--- src/rtl/sub_array_stream_packer.sv ---
// Sub-row split tile packer: row-major element stream in, packed tile out.
// Upper SUB_ROWS rows go column-major first, then the remaining rows.
module sub_array_stream_packer #(
    parameter int BIT_WIDTH = 4,
    parameter int ROWS      = 8,
    parameter int COLS      = 8,
    parameter int SUB_ROWS  = 4,
    localparam int RW = (ROWS > 1) ? $clog2(ROWS) : 1,
    localparam int CW = (COLS > 1) ? $clog2(COLS) : 1,
    localparam int N  = ROWS * COLS,
    localparam int OW = N * BIT_WIDTH
) (
    input  logic                 clk,
    input  logic                 rst_n,
    input  logic                 flush,
    input  logic [BIT_WIDTH-1:0] in_data,
    input  logic                 in_valid,
    output logic                 in_ready,
    output logic [OW-1:0]        out,
    output logic                 out_valid,
    input  logic                 out_ready,
    output logic [RW-1:0]        row_idx,
    output logic [CW-1:0]        col_idx
);

    localparam int SW = $clog2(N) + 1;
    localparam logic [SW-1:0] SR_W   = SW'(SUB_ROWS);
    localparam logic [SW-1:0] LR_W   = SW'(ROWS - SUB_ROWS);
    localparam logic [SW-1:0] BASE_W = SW'(COLS * SUB_ROWS);

    typedef enum logic {FILL, FULL} state_t;

    state_t          state_q, state_d;
    logic [RW-1:0]   row_q, row_d;
    logic [CW-1:0]   col_q, col_d;
    logic [OW-1:0]   out_q, out_d;

    logic [SW-1:0]   r_w, c_w, slot;
    logic            upper;
    logic            col_wrap, last;

    assign r_w = SW'(row_q);
    assign c_w = SW'(col_q);

    if (SUB_ROWS == 0) begin : g_no_upper
        assign upper = 1'b0;
    end else begin : g_upper
        assign upper = (r_w < SR_W);
    end

    // Slot arithmetic carries one spare bit so BASE_W never wraps.
    assign slot = upper ? (c_w * SR_W + r_w)
                        : (BASE_W + c_w * LR_W + (r_w - SR_W));

    assign col_wrap = (col_q == CW'(COLS - 1));
    assign last     = col_wrap && (row_q == RW'(ROWS - 1));

    always_ff @(posedge clk or negedge rst_n) begin
        if (!rst_n) begin
            state_q <= FILL;
            row_q   <= '0;
            col_q   <= '0;
            out_q   <= '0;
        end else begin
            state_q <= state_d;
            row_q   <= row_d;
            col_q   <= col_d;
            out_q   <= out_d;
        end
    end

    always_comb begin
        state_d = state_q;
        row_d   = row_q;
        col_d   = col_q;
        out_d   = out_q;
        if (flush) begin
            state_d = FILL;
            row_d   = '0;
            col_d   = '0;
        end else begin
            unique case (state_q)
                FILL: begin
                    if (in_valid) begin
                        for (int s = 0; s < N; s++) begin
                            if (slot == SW'(s)) begin
                                out_d[s*BIT_WIDTH +: BIT_WIDTH] = in_data;
                            end
                        end
                        if (col_wrap) begin
                            col_d = '0;
                            row_d = last ? '0 : row_q + 1'b1;
                        end else begin
                            col_d = col_q + 1'b1;
                        end
                        if (last) begin
                            state_d = FULL;
                        end
                    end
                end
                FULL: begin
                    if (out_ready) begin
                        state_d = FILL;
                    end
                end
                default: state_d = FILL;
            endcase
        end
    end

    assign in_ready  = (state_q == FILL);
    assign out_valid = (state_q == FULL);
    assign out       = out_q;
    assign row_idx   = row_q;
    assign col_idx   = col_q;

endmodule

--- config.mk ---
export PLATFORM = ihp-sg13g2
export DESIGN_NAME = sub_array_stream_packer
export DESIGN_NICKNAME = d
export VERILOG_FILES = /design/src/rtl/sub_array_stream_packer.sv
export SDC_FILE = /design/constraint.sdc
export NUM_CORES = 1
export LEC_CHECK = 0
export BUFFER_PORTS_ARGS = -buffer_cell sg13g2_buf_4
export CORE_ASPECT_RATIO = 1.1
export CORE_MARGIN = 18
export CORE_UTILIZATION = 55
export CTS_BUF_LIST = sg13g2_buf_2
export DETAILED_ROUTE_END_ITERATION = 7
export PLACE_DENSITY = 0.84
export SYNTH_ARGS = -nofsm -noshare
export SYNTH_HDL_FRONTEND = slang
export SYNTH_SLANG_ARGS = --single-unit
--- constraint.sdc ---
create_clock -name clk -period 2.8 [get_ports clk]
set_clock_uncertainty 0.05 [all_clocks]
set_input_delay 0.42 -clock clk [delete_from_list [all_inputs] [get_ports clk]]
set_output_delay 0.42 -clock clk [all_outputs]
set_load 0.05 [all_outputs]
==> results.py, run 1 <==
metrics = {
    "sta": {
        "post-route-period-util": 0.609,
        "setup_viol": 0,
        "worst_slew_pin_slew_ns": 0.528,
        "rsz0062_at_grt": "no",
        "hold_violations": 0,
        "fin_tns_setup_ns": 0,
        "drv_fanout": 0,
        "clock.fmax_ghz": 0.586,
        "fin_crit_ns": 1.71,
        "max_slew_margin": 0.789,
        "drv_slew": 0,
    },
    "finish": {
        "mostFrequentLayoutCells": "buf_4 (272), dfrbpq_1 (263), mux2_1 (256)",
        "design_area_um2": 24400,
        "mostFrequentLayoutCell": "buf_4",
        "area_growth_syn_to_layout_pct": 24.9,
        "postLayoutCoreUtil": 0.693,
        "layout.nets": 1102,
        "drive_gt1_frac": 0.367,
        "fill_cells": 1480,
        "diodes": 0,
    },
    "power": {
        "irDropWorstVdd_mv": 2.68,
        "cellLeakagePower_nw": 876,
        "p_per_area_nw_per_um2": 288,
    },
    "logic_synthesis": {
        "synth_area_per_cell_um2": 27.8,
        "ys_ff_latch": 263,
        "synth_cell_types": 25,
        "netlist_instances": 703,
        "yosysWarningCount": 1,
        "netlist_area_um2": 19500,
        "ys_seq_area_frac": 0.660,
        "syn_nets": 712,
    },
    "clock_tree": {
        "cts.sinks": 263,
        "clk_latency_ns": 0.46,
        "clockBufferDepth": 3,
        "clk_pin_slew_ns": 0.07,
        "cts-hold-fix-buffers": 0,
        "cts_resized": 0,
        "root_buffer": "buf_2",
        "cts_tree": "built",
        "cts_setup_buffers": 0,
        "cts_max_level": 3,
        "cts_buffers": 65,
    },
    "worst_setup_path": {
        "cp-end-kind": "flip-flop",
        "startpoint_type": "flip-flop",
        "cp.required_ns": 3.05,
        "crit_type": "flip-flop to flip-flop",
        "worstPathArrival_ns": 1.95,
        "critPathMaxFanout": 8,
    },
    "routing": {
        "drtIter0Drc": 397,
        "antenna_left": 0,
        "route.metal4.wl_um": 906,
        "wire_per_inst_um": 36.4,
        "vias_per_cell": 5.97,
        "drc": 0,
        "wirelength_um": 41000,
        "firstDrtPassIters": 4,
        "vias": 6711,
        "drt-metal2-wl_um": 22700,
        "wl_metal3_um": 17400,
    },
    "floorplan": {
        "floorplan.initialDensity": 0.555,
        "core_um2": 35200,
        "dieArea_um2": 50400,
        "rows": 52,
        "fp.dieH_um": 234,
        "pin_count": 273,
        "die_w_um": 216,
        "tapCellCount": 0,
    },
    "global_routing": {
        "grt_max_degree": 9,
        "grtUsageTotal": 0.106,
        "grt-ovfl-total": 0,
        "grt_pass1_wl_um": 60100,
        "grt_pass1_vias": 7347,
        "antenna_found_initial": 0,
    },
    "placement": {
        "postPlaceCellArea_um2": 23600,
        "portBuffers": 272,
        "routabilityCongestion": 0.543,
        "hpwl_um": 32900,
    },
    "flow_run": {
        "cap_violations": 0,
    },
    "outcome": {
        "status": "finished clean",
    },
    "min_path": {
        "min_path_type": "input pin to flip-flop",
    },
}
## cells by family after synthesis
group	Yosys count	share of synthesized area
XOR/XNOR	6	0.00446
buffers and inverters	57	0.0346
flip-flops	263	0.660
multiplexers	256	0.238
AND/OR/NAND/NOR	121	0.0635
## flip-flops by register name, indices dropped and copies added, names as in the netlist
name       cells
col_idx        3
out          256
out_valid      1
row_idx        3
## metal layers
| layer | track usage | up-vias | share of wire |
|---|---|---|---|
| Metal1 | - | 3442 | - |
| Metal2 | 0.273 | 3180 | 0.55 |
| Metal3 | 0.159 | 89 | 0.42 |
| Metal4 | 0.000944 | 0 | 0.022 |
| Metal5 | 0 | - | 0 |
## worst max-delay path, stage by stage, from the launching register on
cell and delay (ns):
dfrbpq_1 0.26, inv_1 0.11, nor4_2 0.26, buf_1 0.24, buf_1 0.27, nand2_2 0.18, mux2_1 0.17
## area by class of cell
type / count / area [µm²] / area share
inverters: 2 / 10.9 / 0.000446
clock buffers: 65 / 590 / 0.0242
multi-input cells: 383 / 5970 / 0.245
repair buffers: 378 / 4720 / 0.194
flip-flops and latches: 263 / 12900 / 0.528
clock inverters: 34 / 209 / 0.00856
## cells in the mapped netlist, drive strengths merged
master | number | area [µm²]
nand3 | 5 | 45.4
xnor2 | 2 | 29.0
nor3 | 1 | 9.07
nor2 | 40 | 392
nand2 | 34 | 327
mux2 | 256 | 4640
buf | 55 | 664
nor4 | 2 | 43.5
and3 | 2 | 25.4
dfrbpq | 263 | 12900
nand2b | 5 | 50.8
nand4 | 10 | 109
inv | 2 | 10.9
and2 | 7 | 63.5
xor2 | 4 | 58.1
or2 | 1 | 9.07
nor2b | 14 | 167
## stage by stage
step / power [mW] / worst slack (ns) / hold WS, ns / instances
after global routing: 7.21 / 0.988 / 0.0670 / 1125
final: 7.03 / 1.09 / 0.118 / 1125
after floorplan: 5.52 / 1.39 / 0.407 / 703
after detailed placement: 5.74 / 0.883 / 0.262 / 1026
after CTS: 7.03 / 1.11 / 0.106 / 1125
after global placement: 5.74 / 0.922 / 0.261 / 1026
## worst paths after layout
check	start	endpoint	slack, ns	cells after the start
worst max-delay path	row_idx[1]	out[43]	1.09	6
worst min-delay path	out_ready	out_valid	0.12	3
worst max register to register	row_idx[1]	out[43]	1.09	6
worst min register to register	out[176]	out[176]	0.27	1
max in group asynchronous	rst_n	out[26]	1.70	5
min in group asynchronous	rst_n	out[181]	0.16	1
## where the power goes
group	internal, mW	switching (mW)
clock network	0.501	0.875
logic	0.156	0.301
registers	5.15	0.0397
(Power assumes the default switching activity.)
==> run 2: changes to the inputs <==
==> constraint.sdc (replaced) <==
create_clock -name clk -period 1.7 [get_ports clk]
set_clock_uncertainty 0.05 [all_clocks]
set_input_delay 0.255 -clock clk [delete_from_list [all_inputs] [get_ports clk]]
set_output_delay 0.255 -clock clk [all_outputs]
set_load 0.05 [all_outputs]
==> run 2 against run 1 <==
Net effect:
- routed wire length increased by 1.6%
- flip-flop and latch count did not move
- core utilization increased by 0.95 points
- setup slack worse by 0.90 ns
- register-to-register slack worse by 0.90 ns
- sequential share of layout area shrank 0.71 points
- maximum frequency increased by 14%
- cell area increased by 1.4%
- final cell count increased by 2.6%
- non-clock buffer count up 19
- clock-buffer cell count unchanged
- global-route usage rose by 0.14 points
- critical path type unchanged
- critical endpoint is now out[63]
==> results.py, run 2 (synthesis gave the netlist of run 1 again) <==
metrics = {
    "floorplan": {
        "fp.dieH_um": 234,
        "die_w_um": 216,
        "dieArea_um2": 50400,
        "core_um2": 35200,
        "pin_count": 273,
        "rows": 52,
        "tapCellCount": 0,
        "floorplan.initialDensity": 0.555,
    },
    "min_path": {
        "min_path_type": "input pin to flip-flop",
    },
    "power": {
        "p_per_area_nw_per_um2": 471,
        "pwr-share-clk": 0.199,
        "swShare": 0.174,
        "cellLeakagePower_nw": 859,
        "irDropWorstVdd_mv": 6.02,
        "power.switching_mw": 2.03,
        "sequentialPowerShare": 0.735,
        "p_int_mw": 9.60,
        "combPwrFrac": 0.067,
    },
    "sta": {
        "rsz0062_at_grt": "no",
        "drv_fanout": 0,
        "post-route-period-util": 0.884,
        "fin_tns_setup_ns": 0,
        "fin_crit_ns": 1.50,
        "setup_viol": 0,
        "clock.fmax_ghz": 0.666,
        "max_slew_margin": 0.850,
        "drv_slew": 0,
        "worst_slew_pin_slew_ns": 0.375,
        "hold_violations": 0,
        "hold_ws_ns": 0.0929,
    },
    "clock_tree": {
        "root_buffer": "buf_2",
        "cts.sinks": 263,
        "clk_latency_ns": 0.43,
        "cts_max_level": 3,
        "clk_pin_slew_ns": 0.06,
        "cts_buffers": 65,
        "cts_resized": 0,
        "cts_tree": "built",
        "cts_setup_buffers": 0,
        "clockBufferDepth": 3,
    },
    "routing": {
        "wire_per_inst_um": 36.1,
        "antenna_left": 0,
        "vias_per_cell": 5.88,
        "vias": 6780,
        "wl_metal3_um": 17500,
        "topRoutingLayerUsed": "Metal5",
        "route.metal4.wl_um": 914,
        "drt-metal2-wl_um": 23200,
        "drtIter0Drc": 396,
        "wirelength_um": 41700,
        "drc": 0,
        "firstDrtPassIters": 4,
    },
    "finish": {
        "largest_reg_flops": 256,
        "mostFrequentLayoutCell": "buf_4",
        "drive_gt1_frac": 0.378,
        "mostFrequentLayoutCells": "buf_4 (273), dfrbpq_1 (263), mux2_1 (256)",
        "layout.nets": 1121,
        "area_growth_syn_to_layout_pct": 26.6,
        "diodes": 0,
        "fill_cells": 1461,
    },
    "outcome": {
        "status": "finished clean",
    },
    "placement": {
        "portBuffers": 272,
        "hpwl_um": 33100,
        "routabilityCongestion": 0.539,
    },
    "worst_setup_path": {
        "startpoint_type": "flip-flop",
        "worstPathArrival_ns": 1.78,
        "cp-startpoint": "col_idx[2]",
        "worst_r2r_path_depth": 5,
        "r2r_start": "col_idx[2]",
        "cp.required_ns": 1.98,
        "cp-end-kind": "flip-flop",
        "setup.worst_path.end": "out[63]",
        "critPathMaxFanout": 8,
        "regToRegSetupSlack_ns": 0.20,
        "worstReg2RegEnd": "out[63]",
        "crit_type": "flip-flop to flip-flop",
    },
    "global_routing": {
        "grt_pass1_vias": 7383,
        "grt_pass1_wl_um": 60600,
        "grt_max_degree": 9,
        "grt-ovfl-total": 0,
        "antenna_found_initial": 0,
        "grtUsageTotal": 0.107,
    },
    "flow_run": {
        "cap_violations": 0,
    },
}
## run 2: repair_timing
action / CTS / global route
hold endpoints to repair: 14 / 0
endpoints found under the setup margin: 0 / 0
hold buffers: 6 / 0
## run 2: cell type report
cell class                 instances  area, µm²  area share
clock buffer                      65        590      0.0239
clock inverter                    44        269      0.0109
inverter                           2       10.9    0.000440
multi-input combinational        383       5970       0.242
sequential                       263      12900       0.521
timing repair buffer             397       5000       0.202
## run 2: through the flow
| stage | instances | cell area (µm²) | worst slack (ns) | total power [mW] | util |
|---|---|---|---|---|---|
| floorplan | 703 | 19500 | 0.287 | 9.09 | - |
| global placement | 1039 | 23800 | 0.197 | 9.46 | 0.675 |
| detailed placement | 1039 | 23800 | 0.203 | 9.47 | 0.675 |
| CTS | 1154 | 24700 | 0.183 | 11.6 | 0.703 |
| global route | 1154 | 24700 | 0.106 | 11.9 | 0.703 |
| finish | 1154 | 24700 | 0.198 | 11.6 | 0.703 |
## run 2: critical path, stage by stage (launching register included)
cell,delay [ns]
dfrbpq_1,0.27
buf_1,0.17
nor2_2,0.20
and2_1,0.25
nor2b_2,0.25
mux2_1,0.20
## run 2: per-layer routing
layer / track usage / vias to the layer above
Metal5: 0 / -
Metal1: - / 3488
Metal4: 0.00343 / 4
Metal2: 0.275 / 3189
Metal3: 0.160 / 99
## run 2: power groups by stage
stage	Clock (mW)	Combinational [mW]	Sequential [mW]
6_report	2.31	0.775	8.55
5_1_grt	2.58	0.817	8.54
4_1_cts	2.31	0.780	8.55
3_5_place_dp	0	0.769	8.70
3_3_place_gp	0	0.759	8.70
2_1_floorplan	0	0.183	8.91
## run 2: how the worst min path moves through the flow
stage / startpoint / end / slack [ns] / cells after the start
floorplan: rst_n / col_idx[0] / 0.30 / 0
global placement: out[83] / out[83] / 0.26 / 1
finish: flush / col_idx[2] / 0.09 / 3
detailed placement: out[61] / out[61] / 0.26 / 1
CTS: flush / col_idx[1] / 0.06 / 3
global route: flush / col_idx[0] / 0.03 / 3
